### src/rtl/sprinkler_pkg.sv
// Shared definitions for the sprinkler tens-digit controller: FSM encoding,
// BCD limits and active-low seven-segment patterns (bit order {g,f,e,d,c,b,a}).
package sprinkler_pkg;

    typedef enum logic [1:0] {
        ST_IDLE  = 2'b00,
        ST_RUN   = 2'b01,
        ST_DONE  = 2'b10,
        ST_REARM = 2'b11
    } state_e;

    localparam int unsigned BCD_W = 4;
    localparam logic [BCD_W-1:0] BCD_MAX = 4'd9;

    localparam logic [6:0] SEG_BLANK = 7'h7F;
    localparam logic [6:0] SEG_0 = 7'h40;
    localparam logic [6:0] SEG_1 = 7'h79;
    localparam logic [6:0] SEG_2 = 7'h24;
    localparam logic [6:0] SEG_3 = 7'h30;
    localparam logic [6:0] SEG_4 = 7'h19;
    localparam logic [6:0] SEG_5 = 7'h12;
    localparam logic [6:0] SEG_6 = 7'h02;
    localparam logic [6:0] SEG_7 = 7'h78;
    localparam logic [6:0] SEG_8 = 7'h00;
    localparam logic [6:0] SEG_9 = 7'h10;

    // Non-BCD codes render as blank rather than a garbage glyph.
    function automatic logic [6:0] seg7_encode(input logic [BCD_W-1:0] bcd);
        logic [6:0] seg;
        case (bcd)
            4'd0:    seg = SEG_0;
            4'd1:    seg = SEG_1;
            4'd2:    seg = SEG_2;
            4'd3:    seg = SEG_3;
            4'd4:    seg = SEG_4;
            4'd5:    seg = SEG_5;
            4'd6:    seg = SEG_6;
            4'd7:    seg = SEG_7;
            4'd8:    seg = SEG_8;
            4'd9:    seg = SEG_9;
            default: seg = SEG_BLANK;
        endcase
        return seg;
    endfunction

endpackage

### src/rtl/sprinkler_tens_controller_if.sv
// Request/sensor and valve/display signals of the tens controller.
// Seven-segment outputs exist only when SPRINKLER_SEG7_EN is defined.
interface sprinkler_tens_controller_if #(
    parameter int unsigned UNIT_WIDTH = 4
);
    logic                  start;
    logic                  stop;
    logic [UNIT_WIDTH-1:0] unit_digit;
    logic                  unit_borrow;
    logic                  load_units;
    logic [UNIT_WIDTH-1:0] tens_digit;
    logic                  valve_on;
    logic                  done;
    logic                  aborted;
    logic [1:0]            state;
`ifdef SPRINKLER_SEG7_EN
    logic [6:0]            seg_tens;
    logic [6:0]            seg_units;
`endif

    modport master (
`ifdef SPRINKLER_SEG7_EN
        input  seg_tens,
        input  seg_units,
`endif
        output start,
        output stop,
        output unit_digit,
        output unit_borrow,
        input  load_units,
        input  tens_digit,
        input  valve_on,
        input  done,
        input  aborted,
        input  state
    );

    modport slave (
`ifdef SPRINKLER_SEG7_EN
        output seg_tens,
        output seg_units,
`endif
        input  start,
        input  stop,
        input  unit_digit,
        input  unit_borrow,
        output load_units,
        output tens_digit,
        output valve_on,
        output done,
        output aborted,
        output state
    );

endinterface

### src/rtl/sprinkler_edge_detect.sv
// One-bit rising-edge detector: a level held for many cycles yields one pulse.
module sprinkler_edge_detect (
    input  logic clk,
    input  logic reset,
    input  logic d,
    output logic rise
);

    logic prev_q;

    always_ff @(posedge clk or negedge reset) begin
        if (!reset) begin
            prev_q <= 1'b0;
        end else begin
            prev_q <= d;
        end
    end

    assign rise = d & ~prev_q;

endmodule

### src/rtl/sprinkler_tens_controller.sv
// Tens digit of remaining irrigation time plus the irrigation FSM (valve, load, done).
// Optional seven-segment display outputs are enabled by SPRINKLER_SEG7_EN.
module sprinkler_tens_controller
    import sprinkler_pkg::*;
#(
    parameter logic [3:0]  DURATION_TENS = 4'd3,
    parameter int unsigned UNIT_WIDTH    = 4
) (
    input  logic                        clk,
    input  logic                        reset,
    sprinkler_tens_controller_if.slave  bus
);

    if (DURATION_TENS > BCD_MAX) begin : g_bad_duration
        $error("DURATION_TENS must be a BCD digit (0-9)");
    end
    if (UNIT_WIDTH != BCD_W) begin : g_bad_width
        $error("UNIT_WIDTH must equal the BCD digit width");
    end

    logic start_rise;
    logic borrow_rise;

    sprinkler_edge_detect u_start_edge (
        .clk   (clk),
        .reset (reset),
        .d     (bus.start),
        .rise  (start_rise)
    );

    sprinkler_edge_detect u_borrow_edge (
        .clk   (clk),
        .reset (reset),
        .d     (bus.unit_borrow),
        .rise  (borrow_rise)
    );

    state_e           state_q, state_d;
    logic [BCD_W-1:0] tens_q, tens_d;
    logic             aborted_q, aborted_d;
    logic             load_d, load_q;
    logic             valve_q;
    logic             done_q;

    always_comb begin
        state_d   = state_q;
        tens_d    = tens_q;
        aborted_d = aborted_q;
        load_d    = 1'b0;
        unique case (state_q)
            ST_IDLE: begin
                if (start_rise && !bus.stop) begin
                    state_d   = ST_RUN;
                    tens_d    = DURATION_TENS;
                    load_d    = 1'b1;
                    aborted_d = 1'b0;
                end
            end
            ST_RUN: begin
                // Abort wins over a coincident borrow and freezes the digit.
                if (bus.stop) begin
                    state_d   = ST_DONE;
                    aborted_d = 1'b1;
                end else if (borrow_rise) begin
                    if (tens_q != '0) begin
                        tens_d = tens_q - 4'd1;
                    end else begin
                        state_d = ST_DONE;
                        tens_d  = '0;
                    end
                end
            end
            ST_DONE: begin
                state_d = ST_REARM;
            end
            ST_REARM: begin
                if (!bus.start) begin
                    state_d = ST_IDLE;
                end
            end
            default: begin
                state_d = ST_IDLE;
            end
        endcase
    end

    // valve_on and done decode the next state so they change on the same edge as state.
    always_ff @(posedge clk or negedge reset) begin
        if (!reset) begin
            state_q   <= ST_IDLE;
            tens_q    <= '0;
            aborted_q <= 1'b0;
            load_q    <= 1'b0;
            valve_q   <= 1'b0;
            done_q    <= 1'b0;
        end else begin
            state_q   <= state_d;
            tens_q    <= tens_d;
            aborted_q <= aborted_d;
            load_q    <= load_d;
            valve_q   <= (state_d == ST_RUN);
            done_q    <= (state_d == ST_DONE);
        end
    end

    assign bus.load_units = load_q;
    assign bus.tens_digit = tens_q;
    assign bus.valve_on   = valve_q;
    assign bus.done       = done_q;
    assign bus.aborted    = aborted_q;
    assign bus.state      = state_q;

`ifdef SPRINKLER_SEG7_EN
    logic [6:0] seg_tens_q;
    logic [6:0] seg_units_q;
    logic       seg_show;

    // Display tracks the valve, plus the DONE cycle so the final digits are visible.
    assign seg_show = (state_d == ST_RUN) || (state_d == ST_DONE);

    always_ff @(posedge clk or negedge reset) begin
        if (!reset) begin
            seg_tens_q  <= SEG_BLANK;
            seg_units_q <= SEG_BLANK;
        end else begin
            seg_tens_q  <= seg_show ? seg7_encode(tens_q) : SEG_BLANK;
            seg_units_q <= seg_show ? seg7_encode(bus.unit_digit) : SEG_BLANK;
        end
    end

    assign bus.seg_tens  = seg_tens_q;
    assign bus.seg_units = seg_units_q;
`else
    logic unused_unit_digit;
    assign unused_unit_digit = ^bus.unit_digit;
`endif

endmodule

### src/flat_wrapper.sv
// flat-port wrapper written by rule: the top's interface ports become plain ports
module sprinkler_tens_controller_flat import sprinkler_pkg::*;
#(
    parameter logic [3:0]  DURATION_TENS = 4'd3,
    parameter int unsigned UNIT_WIDTH    = 4
)
  (clk, reset, bus_start, bus_stop, bus_unit_digit, bus_unit_borrow, bus_load_units, bus_tens_digit, bus_valve_on, bus_done, bus_aborted, bus_state);
  sprinkler_tens_controller_if #(.UNIT_WIDTH(UNIT_WIDTH)) bus_i ();
  input  logic clk;
  input  logic reset;
  input wire logic [$bits(bus_i.start)-1:0] bus_start;
  input wire logic [$bits(bus_i.stop)-1:0] bus_stop;
  input wire logic [$bits(bus_i.unit_digit)-1:0] bus_unit_digit;
  input wire logic [$bits(bus_i.unit_borrow)-1:0] bus_unit_borrow;
  output wire logic [$bits(bus_i.load_units)-1:0] bus_load_units;
  output wire logic [$bits(bus_i.tens_digit)-1:0] bus_tens_digit;
  output wire logic [$bits(bus_i.valve_on)-1:0] bus_valve_on;
  output wire logic [$bits(bus_i.done)-1:0] bus_done;
  output wire logic [$bits(bus_i.aborted)-1:0] bus_aborted;
  output wire logic [$bits(bus_i.state)-1:0] bus_state;
  assign bus_i.start = bus_start;
  assign bus_i.stop = bus_stop;
  assign bus_i.unit_digit = bus_unit_digit;
  assign bus_i.unit_borrow = bus_unit_borrow;
  assign bus_load_units = bus_i.load_units;
  assign bus_tens_digit = bus_i.tens_digit;
  assign bus_valve_on = bus_i.valve_on;
  assign bus_done = bus_i.done;
  assign bus_aborted = bus_i.aborted;
  assign bus_state = bus_i.state;
  sprinkler_tens_controller #(.DURATION_TENS(DURATION_TENS), .UNIT_WIDTH(UNIT_WIDTH)) u_core (.clk(clk), .reset(reset), .bus(bus_i));
endmodule
### config.mk
export PLATFORM = asap7
export DESIGN_NAME = sprinkler_tens_controller_flat
export DESIGN_NICKNAME = d
export VERILOG_FILES = /design/src/rtl/sprinkler_pkg.sv /design/src/rtl/sprinkler_tens_controller_if.sv /design/src/rtl/sprinkler_edge_detect.sv /design/src/rtl/sprinkler_tens_controller.sv /design/src/flat_wrapper.sv
export SDC_FILE = /design/constraint.sdc
export NUM_CORES = 1
export LEC_CHECK = 0
export BUFFER_PORTS_ARGS = -buffer_cell BUFx2_ASAP7_75t_R
export CELL_PAD_IN_SITES_DETAIL_PLACEMENT = 0
export CELL_PAD_IN_SITES_GLOBAL_PLACEMENT = 1
export CORE_UTILIZATION = 30
export CORNER = TC
export DETAILED_ROUTE_END_ITERATION = 10
export PLACE_DENSITY = 0.68
export SYNTH_ARGS = -nofsm -noshare
export SYNTH_HDL_FRONTEND = slang
export SYNTH_SLANG_ARGS = --single-unit
### constraint.sdc
# times in ps, capacitances in fF
create_clock -name clk -period 170 [get_ports clk]
set_input_delay 34 -clock clk [delete_from_list [all_inputs] [get_ports clk]]
set_output_delay 34 -clock clk [all_outputs]
set_load 10 [all_outputs]
==> results of run 1 <==
==> worst register-to-register path, stage by stage (launching register included) <==
cell and delay, ps:
DFFASRHQNx1 74, INVx3 17, BUFx6f 18, AND5x2 38, OA21x2 26, AO21x2 16
==> routing by layer <==
layer  wire length, um  vias up  part of all wire [%]
M7                   0        -                     0
M6                   0        0                     0
M5                   5        0                   3.2
M4                  12        8                   7.7
M3                  81       28                    52
M2                  56      343                    36
M1                   -      260                     -
==> Yosys cell counts <==
cell,number
AO21x2,1
OR2x4,1
AND2x2,4
NOR2x2,1
AND4x1,1
NOR2x1,2
OR2x6,1
OA21x2,7
TIEHIx1,1
INVx1,9
AO21x1,2
OR3x1,1
AOI22x1,1
DFFASRHQNx1,12
INVx2,1
AND5x2,2
NAND2x1,1
AND3x1,1
OAI22x1,1
INVx3,1
OR3x2,1
==> registers in the layout, summed over array words and instances (netlist names) <==
signal,cells
u_core.bus.aborted,1
u_core.bus.done,1
u_core.bus.load_units,1
u_core.bus.state,2
u_core.bus.tens_digit,4
u_core.bus.valve_on,1
u_core.u_borrow_edge.prev_q,1
u_core.u_start_edge.prev_q,1
==> power breakdown <==
group / internal, W / switching (W) / leakage (nW) / total (W)
combinational: 0.000171 / 0.000165 / 11.1 / 0.000337
sequential: 0.000101 / 0.0000133 / 2.03 / 0.000115
clock: 0.0000376 / 0.0000278 / 0.443 / 0.0000655
total: 0.000310 / 0.000207 / 13.6 / 0.000517
==> repair_timing <==
item	in CTS	in global routing
endpoints found under the setup margin	18	20
hold endpoints to repair	13	0
pin swaps	8	1
hold buffers	2	0
gates resized for setup	38	0
setup buffers	11	1
==> kinds of logic after synthesis <==
logic type / after synthesis
AOI/OAI and AO/OA: 12
buffers and inverters: 11
DFF: 12
other: 1
and+or+nand+nor: 16
==> stage by stage <==
step	hold WS, ps	power, W
after floorplan	12.8	0.000295
after global placement	39.6	0.000348
after detailed placement	39.8	0.000349
after CTS	5.24	0.000515
after global routing	5.76	0.000532
final	5.06	0.000517
==> worst max path at each step <==
stage	endpoint	startpoint	slack, ps	depth (start not counted)
after global routing	u_core.bus.tens_digit[2]	u_core.bus.state[0]	-40	5
after floorplan	u_core.bus.tens_digit[0]	u_core.bus.state[0]	-41	4
final	u_core.bus.tens_digit[2]	u_core.bus.state[0]	-35	5
after global placement	u_core.bus.tens_digit[0]	u_core.bus.state[0]	-24	4
after CTS	u_core.bus.tens_digit[2]	u_core.bus.state[0]	-34	5
after detailed placement	u_core.bus.tens_digit[0]	u_core.bus.state[0]	-24	4
==> final cells by class <==
class / instances / share of cell area [%]
flip-flops and latches: 12 / 31.3
repair buffers: 37 / 27.3
multi-input cells: 28 / 23.1
well taps: 38 / 7.63
inverters: 11 / 4.32
tie cells: 12 / 3.61
clock buffers: 4 / 2.71
==> flow_summary.json, run 1 <==
{
  "outcome": "finished, violations left",
  "failed_checks": "negative setup slack",
  "die-width_um": 7.30,
  "grt_busiest_layer": "M3",
  "synth.avg_cell_area_um2": 0.162,
  "first_pass_iters": 3,
  "clkSlewWorstSetupHoldPaths_ps": 23,
  "synth_comb_area_leader": "simple AND/OR/NAND/NOR gates",
  "hold_viol_final": 0,
  "vias_per_cell": 4.50,
  "grt_usage_pct": 4.04,
  "overflow": 0,
  "m4_usage_pct": 1.95,
  "nNetsFinal": 114,
  "place.gp.congestion": 0.472,
  "syn_area_um2": 8.41,
  "p_per_area_nw_per_um2": 35600,
  "yosysWarnings": 1,
  "grt_start_max_net_pins": 13,
  "num_rows": 19,
  "hold_class": "in2async",
  "nFillCells": 146,
  "htree_levels": 1,
  "cts-root-buf": "BUFx2",
  "finish.instance_area_um2": 14.5,
  "critPathTopFamily": "flip-flops",
  "synth.area.top_cells": "DFFASRHQNx1, OA21x2, AND5x2",
  "rsz0062_at_grt": "yes",
  "critPathRequiredTime_ps": 194,
  "synth_top_area_share_pct": 54.1,
  "post_synth_and_or_nand_nor_area_fraction_pct": 23.9,
  "core-area_um2": 26.9,
  "cts_sinks": 12,
  "fin_crit_sh_pct": 121,
  "dieArea_um2": 53.2,
  "io_buffers": 14,
  "reg2reg_slack_ps": -35,
  "grt_use_m3_pct": 8.69,
  "finalClockSkew_ps": 2.38,
  "tightest_slew_ps": 53.1,
  "end_kind": "flop",
  "syn-instance-count": 52,
  "cts_inserted_buffers": 3,
  "cp-start-kind": "flop",
  "drtIter0Drc": 7,
  "synth_top_area_cell": "DFFASRHQNx1",
  "fmax_ghz": 4.87,
  "grt_pass1_wl_um": 263,
  "final_cell_mix": "BUFx3, DFFASRHQNx1, TIEHIx1",
  "setup_slack_ps": -35.2,
  "floorplan.initialDensity_pct": 31.3,
  "maxCapViolCount": 0,
  "synthAdderAreaFrac_pct": 0,
  "use_m2_pct": 7.45,
  "dr_total_vias": 639,
  "regToRegEndpoint": "u_core.bus.tens_digit[2]",
  "finalSetupViolCount": 20,
  "relSlewSlack_pct": 83.4,
  "reg2regPathDepth": 5,
  "multi_input_area_um2": 3.35,
  "path_cells": "INVx3 > BUFx6f > AND5x2 > OA21x2 > AO21x2",
  "setup-tns-final_ps": -372,
  "ff_latch_area_um2": 4.55,
  "pre_cts_ws_ps": -24.2,
  "crit_buf_inv": 2,
  "critPathArrivalTime_ps": 230,
  "synth_xor_area_share_pct": 0,
  "drive_gt1_share_pct": 63.5,
  "critPathMaxStageDelay_ps": 74,
  "wl_per_cell_um": 1.09,
  "antenna_cells": 0,
  "placed_area_um2": 11.8,
  "worstReg2RegStart": "u_core.bus.state[0]",
  "maxSlewViolCount": 0,
  "ys_types": 21,
  "mostFrequentLayoutCell": "BUFx3",
  "cts.path.max_buffers": 2,
  "synth_compound_area_share_pct": 15.3,
  "ys_ff_latch": 12,
  "grt_pass1_vias": 675,
  "ys_seq_area_share_pct": 54.1,
  "place_hpwl_um": 114,
  "leakage_nw": 13.6,
  "cts_tree": "built",
  "irDropWorstVdd_uv": 13100,
  "postRouteAntennaNets": 0,
  "insertion_delay_ps": 41,
  "critPathSlowestCell": "DFFASRHQNx1",
  "final_util_pct": 54.0,
  "drt-total-wl_um": 155,
  "area_delta_synth_final_pct": 72.6,
  "dpl.cell_count": 124,
  "pin_count": 19,
  "crit_type": "reg2reg",
  "drc": 0,
  "die_h_um": 7.30,
  "finalNonFillerCells": 142,
  "min_period_ps": 205,
  "critPathMaxFanout": 4
}
(Power assumes the default switching activity.)
==> run 2: changes to the inputs <==
--- a/config.mk
+++ b/config.mk
@@ -11,6 +11,7 @@
 export CORE_UTILIZATION = 30
 export CORNER = TC
 export DETAILED_ROUTE_END_ITERATION = 10
+export HOLD_SLACK_MARGIN = 8.0
 export PLACE_DENSITY = 0.68
 export SYNTH_ARGS = -nofsm -noshare
 export SYNTH_HDL_FRONTEND = slang
==> flow_summary.json, run 2 (synthesis results as in run 1) <==
{
  "floorplan.initialDensity_pct": 31.3,
  "p_per_area_nw_per_um2": 35400,
  "tightest_slew_ps": 51.9,
  "hold_class": "in2reg",
  "crit_type": "reg2reg",
  "min_period_ps": 205,
  "vias_per_cell": 4.46,
  "first_pass_iters": 3,
  "grt_pass1_vias": 682,
  "cts_sinks": 12,
  "swShare_pct": 40.0,
  "route.m4.wl_um": 14,
  "m2_length_um": 54,
  "switchingPower_w": 0.000206,
  "ff_latch_area_um2": 4.55,
  "maxCapViolCount": 0,
  "multi_input_area_um2": 3.35,
  "overflow": 0,
  "leakage_nw": 13.6,
  "critPathRequiredTime_ps": 194,
  "nNetsFinal": 115,
  "reg2regPathDepth": 5,
  "htree_levels": 1,
  "grt_pass1_wl_um": 262,
  "relSlewSlack_pct": 83.8,
  "drc": 0,
  "pwr-share-seq_pct": 22.2,
  "hold_depth": 2,
  "hold_viol_final": 0,
  "area_delta_synth_final_pct": 73.5,
  "clkSlewWorstSetupHoldPaths_ps": 23,
  "drtIter0Drc": 13,
  "cts.path.max_buffers": 2,
  "hold_ws_ps": 10.6,
  "critPathArrivalTime_ps": 229,
  "fmax_ghz": 4.88,
  "irDropWorstVdd_uv": 13100,
  "p_comb_share_pct": 65.2,
  "power.total_w": 0.000517,
  "setup_slack_ps": -34.9,
  "place_hpwl_um": 114,
  "cts_tree": "built",
  "num_rows": 19,
  "dr_total_vias": 638,
  "die_h_um": 7.30,
  "end_kind": "flop",
  "pre_cts_ws_ps": -24.2,
  "grt_usage_pct": 4.01,
  "drt-total-wl_um": 155,
  "failed_checks": "negative setup slack",
  "finalSetupViolCount": 20,
  "routed-wl-m3_um": 80,
  "antenna_cells": 0,
  "setup-tns-final_ps": -369,
  "largest_reg_flops": 4,
  "postRouteAntennaNets": 0,
  "finalClockSkew_ps": 2.41,
  "die-width_um": 7.30,
  "critPathMaxFanout": 4,
  "cp-start-kind": "flop",
  "insertion_delay_ps": 41,
  "pin_count": 19,
  "fin_crit_sh_pct": 121,
  "grt_start_max_net_pins": 13,
  "power_frac_clock_pct": 12.7,
  "outcome": "finished, violations left",
  "mostFrequentLayoutCell": "BUFx3",
  "maxSlewViolCount": 0,
  "final_cell_mix": "BUFx3, DFFASRHQNx1, TIEHIx1",
  "cts_inserted_buffers": 3,
  "place.gp.congestion": 0.472,
  "core-area_um2": 26.9,
  "internal_power_w": 0.000310,
  "drive_gt1_share_pct": 63.8,
  "cts-root-buf": "BUFx2",
  "rsz0062_at_grt": "yes",
  "wl_per_cell_um": 1.08,
  "dieArea_um2": 53.2,
  "io_buffers": 14,
  "nFillCells": 146
}
==> run 2: routing by layer <==
layer	share of wire (%)	global-route usage [%]	vias to the layer above
M7	0	0	-
M6	0	0	0
M5	3.2	1.66	0
M4	9.0	1.95	8
M3	52	8.88	30
M2	35	7.08	338
M1	-	-	262
==> run 2: cell type report <==
class	count	share of cell area, %
clock buffer	4	2.70
inverter	11	4.30
multi-input combinational	28	23.0
sequential	12	31.2
tap	38	7.59
tie	12	3.60
timing repair buffer	38	27.7
==> run 2: repair_timing <==
| action | 4_1_cts | 5_1_grt |
|---|---|---|
| pin swaps | 8 | 1 |
| hold buffers | 3 | 0 |
| setup buffers | 11 | 1 |
| cloned | 0 | 0 |
| setup endpoints to repair | 18 | 20 |
| endpoints found under the hold margin | 13 | 0 |
| gates resized for setup | 38 | 0 |
==> run 2: critical path, stage by stage, from the launching register on <==
cell	delay, ps
DFFASRHQNx1	74
INVx3	17
BUFx6f	18
AND5x2	38
OA21x2	25
AO21x2	16
==> run 2: final timing paths <==
| kind | slack, ps | endpoint | from |
|---|---|---|---|
| min in group asynchronous | 20 | u_core.bus.tens_digit[2] | reset |
| setup / recovery | -35 | u_core.bus.tens_digit[2] | u_core.bus.state[0] |
| setup reg to reg | -35 | u_core.bus.tens_digit[2] | u_core.bus.state[0] |
| hold / removal | 11 | u_core.u_start_edge.prev_q | bus_start |
| hold reg to reg | 89 | u_core.bus.tens_digit[1] | u_core.bus.tens_digit[1] |
| max in group asynchronous | 131 | u_core.bus.tens_digit[1] | reset |
==> run 2: through the flow <==
| stage | area, um2 | util (%) | cells |
|---|---|---|---|
| finish | 14.6 | 54.3 | 143 |
| detailed placement | 11.8 | 44.1 | 124 |
| global placement | 11.8 | 44.1 | 124 |
| global route | 14.6 | 54.3 | 143 |
| floorplan | 8.92 | - | 63 |
| CTS | 14.5 | 54.0 | 142 |
==> run 2: power groups by stage <==
stage                     sequential, W  clock [W]  combinational (W)
after floorplan                0.000127          0           0.000168
after global placement         0.000122          0           0.000226
after detailed placement       0.000123          0           0.000227
after CTS                      0.000115  0.0000669           0.000334
after global routing           0.000116  0.0000691           0.000348
final                          0.000114  0.0000655           0.000337
==> run 3: changes to the inputs <==
--- a/config.mk
+++ b/config.mk
@@ -5,6 +5,7 @@
 export SDC_FILE = /design/constraint.sdc
 export NUM_CORES = 1
 export LEC_CHECK = 0
+export ABC_AREA = 1
 export BUFFER_PORTS_ARGS = -buffer_cell BUFx2_ASAP7_75t_R
 export CELL_PAD_IN_SITES_DETAIL_PLACEMENT = 0
 export CELL_PAD_IN_SITES_GLOBAL_PLACEMENT = 1
@@ -12,7 +13,7 @@
 export CORNER = TC
 export DETAILED_ROUTE_END_ITERATION = 10
 export HOLD_SLACK_MARGIN = 8.0
-export PLACE_DENSITY = 0.68
+export PLACE_DENSITY = 0.67
 export SYNTH_ARGS = -nofsm -noshare
 export SYNTH_HDL_FRONTEND = slang
 export SYNTH_SLANG_ARGS = --single-unit
==> flow_summary.json, run 3 <==
{
  "outcome": "finished, violations left",
  "failed_checks": "negative setup slack",
  "crit_type": "reg2out",
  "ys_types": 18,
  "vias_per_cell": 4.31,
  "timing.critical_path.from": "u_core.bus.tens_digit[2]",
  "grt_pass1_wl_um": 315,
  "finish.instance_area_um2": 18.1,
  "yosys-top-cells-count": "DFFASRHQNx1, INVx1, NAND2x1",
  "regToRegEndpoint": "u_core.bus.tens_digit[2]",
  "final_util_pct": 54.1,
  "pin_count": 19,
  "dr_total_vias": 746,
  "fmax_ghz": 4.86,
  "ys_ff_latch": 12,
  "hold_viol_final": 0,
  "nNetsFinal": 141,
  "final_cell_mix": "BUFx3, BUFx6f, BUFx2, DFFASRHQNx1, TIEHIx1",
  "cts_sinks": 12,
  "grt_start_max_net_pins": 13,
  "drc": 0,
  "die-width_um": 7.96,
  "yosysWarnings": 1,
  "floorplan.initialDensity_pct": 31.9,
  "min_period_ps": 206,
  "syn_area_um2": 10.6,
  "synth.area.top_cells": "DFFASRHQNx1, NOR2x2, NAND2x1",
  "io_buffers": 14,
  "routed-wl-m3_um": 94,
  "drive_gt1_share_pct": 56.5,
  "overflow": 0,
  "critPathMaxStageDelay_ps": 72,
  "p_per_area_nw_per_um2": 43100,
  "place_hpwl_um": 145,
  "relSlewSlack_pct": 83.8,
  "fin_crit_sh_pct": 121,
  "largest_reg_flops": 4,
  "synth_top_area_share_pct": 42.7,
  "drt-total-wl_um": 185,
  "reg2regPathDepth": 7,
  "maxSlewViolCount": 0,
  "cts_tree": "built",
  "postRouteAntennaNets": 0,
  "reg2reg_slack_ps": -25,
  "cts.path.max_buffers": 2,
  "grt_usage_pct": 4.17,
  "critPathMaxFanout": 2,
  "critPathRequiredTime_ps": 136,
  "pre_cts_ws_ps": -20.3,
  "grt_pass1_vias": 764,
  "maxCapViolCount": 0,
  "path_cells": "BUFx3 > INVx2 > BUFx6f",
  "synth_ff_type": "DFFASRHQNx1",
  "cts-root-buf": "BUFx2",
  "first_pass_iters": 2,
  "mostFrequentLayoutCell": "BUFx3",
  "area_delta_synth_final_pct": 69.7,
  "synth.avg_cell_area_um2": 0.146,
  "route.m4.wl_um": 9,
  "place.gp.congestion": 0.457,
  "async_flop_share_pct": 100,
  "critPathArrivalTime_ps": 172,
  "synth_top_area_cell": "DFFASRHQNx1",
  "antenna_cells": 0,
  "rsz0062_at_grt": "yes",
  "tightest_slew_ps": 51.9,
  "cp-start-kind": "flop",
  "setup_slack_ps": -35.7,
  "irDropWorstVdd_uv": 24200,
  "num_rows": 21,
  "power.total_w": 0.000779,
  "finalSetupViolCount": 20,
  "leakage_nw": 15.5,
  "htree_levels": 1,
  "die_h_um": 7.96,
  "placed_area_um2": 14.7,
  "drtIter0Drc": 1,
  "finalClockSkew_ps": 2.44,
  "syn-instance-count": 73,
  "critPathSlowestCell": "DFFASRHQNx1",
  "ff_latch_area_um2": 4.55,
  "insertion_delay_ps": 41,
  "ys_seq_area_share_pct": 42.7,
  "end_kind": "output port",
  "nFillCells": 191,
  "m2_length_um": 69,
  "hold_class": "in2reg",
  "dieArea_um2": 63.3,
  "multi_input_area_um2": 5.50,
  "clkSlewWorstSetupHoldPaths_ps": 23,
  "cts_inserted_buffers": 3,
  "critPathCapture": "bus_tens_digit[2]",
  "core-area_um2": 33.4,
  "wl_per_cell_um": 1.07,
  "worstReg2RegStart": "u_core.bus.tens_digit[2]"
}
==> run 3: how the worst min path moves through the flow <==
stage	slack, ps	from	depth (start not counted)	end
after global routing	15	bus_start	2	u_core.u_start_edge.prev_q
final	17	bus_start	2	u_core.u_start_edge.prev_q
after floorplan	13	reset	0	u_core.bus.aborted
after detailed placement	40	reset	1	u_core.bus.done
after global placement	40	reset	1	u_core.bus.done
after CTS	9	bus_unit_borrow	2	u_core.u_borrow_edge.prev_q
==> run 3: cell type report <==
class                      instances  area share [%]
timing repair buffer              46            27.7
tie                               12            2.91
clock buffer                       4            2.18
tap                               42            6.78
multi-input combinational         42            30.4
sequential                        12            25.2
inverter                          15            4.84
==> run 3: worst max-delay path, delay by kind of cell (launching register included) <==
kind                   cells  cell delay (ps)
buffers and inverters      3               57
flip-flops                 1               72
==> run 3: kinds of logic after synthesis <==
logic type / after synthesis / share of synthesized area [%]
AO/OA/AOI/OAI: 12 / 13.3
buffers and inverters: 18 / 11.1
flip-flops: 12 / 42.7
other: 1 / 0.411
AND/OR/NAND/NOR: 30 / 32.5
==> run 3: routing by layer <==
metal	vias up	track usage, %	share of wire, %
M1	319	-	-
M2	396	8.28	37
M3	19	8.56	51
M4	12	1.43	4.9
M5	0	2.20	5.9
M6	0	0	0
M7	-	0	0
==> run 3: per-stage QoR <==
step,std cells,setup TNS (ps),hold slack [ps]
2_1_floorplan,84,-304,12.8
3_3_place_gp,152,-126,39.7
3_5_place_dp,152,-143,40.2
4_1_cts,169,-354,9.23
5_1_grt,173,-453,14.8
6_report,173,-335,16.9
==> run 3: report_power, final <==
| group | leakage [nW] | internal (W) | switching [W] |
|---|---|---|---|
| clock network | 0.443 | 0.0000376 | 0.0000285 |
| logic | 13.0 | 0.000264 | 0.000315 |
| registers | 2.04 | 0.000116 | 0.0000182 |
==> run 3: repair_timing <==
action / 4_1_cts / 5_1_grt
endpoints found under the hold margin: 14 / 1
pin swaps: 9 / 11
setup buffers: 9 / 3
resized for setup: 45 / 3
endpoints found under the setup margin: 20 / 20
hold buffers: 4 / 1
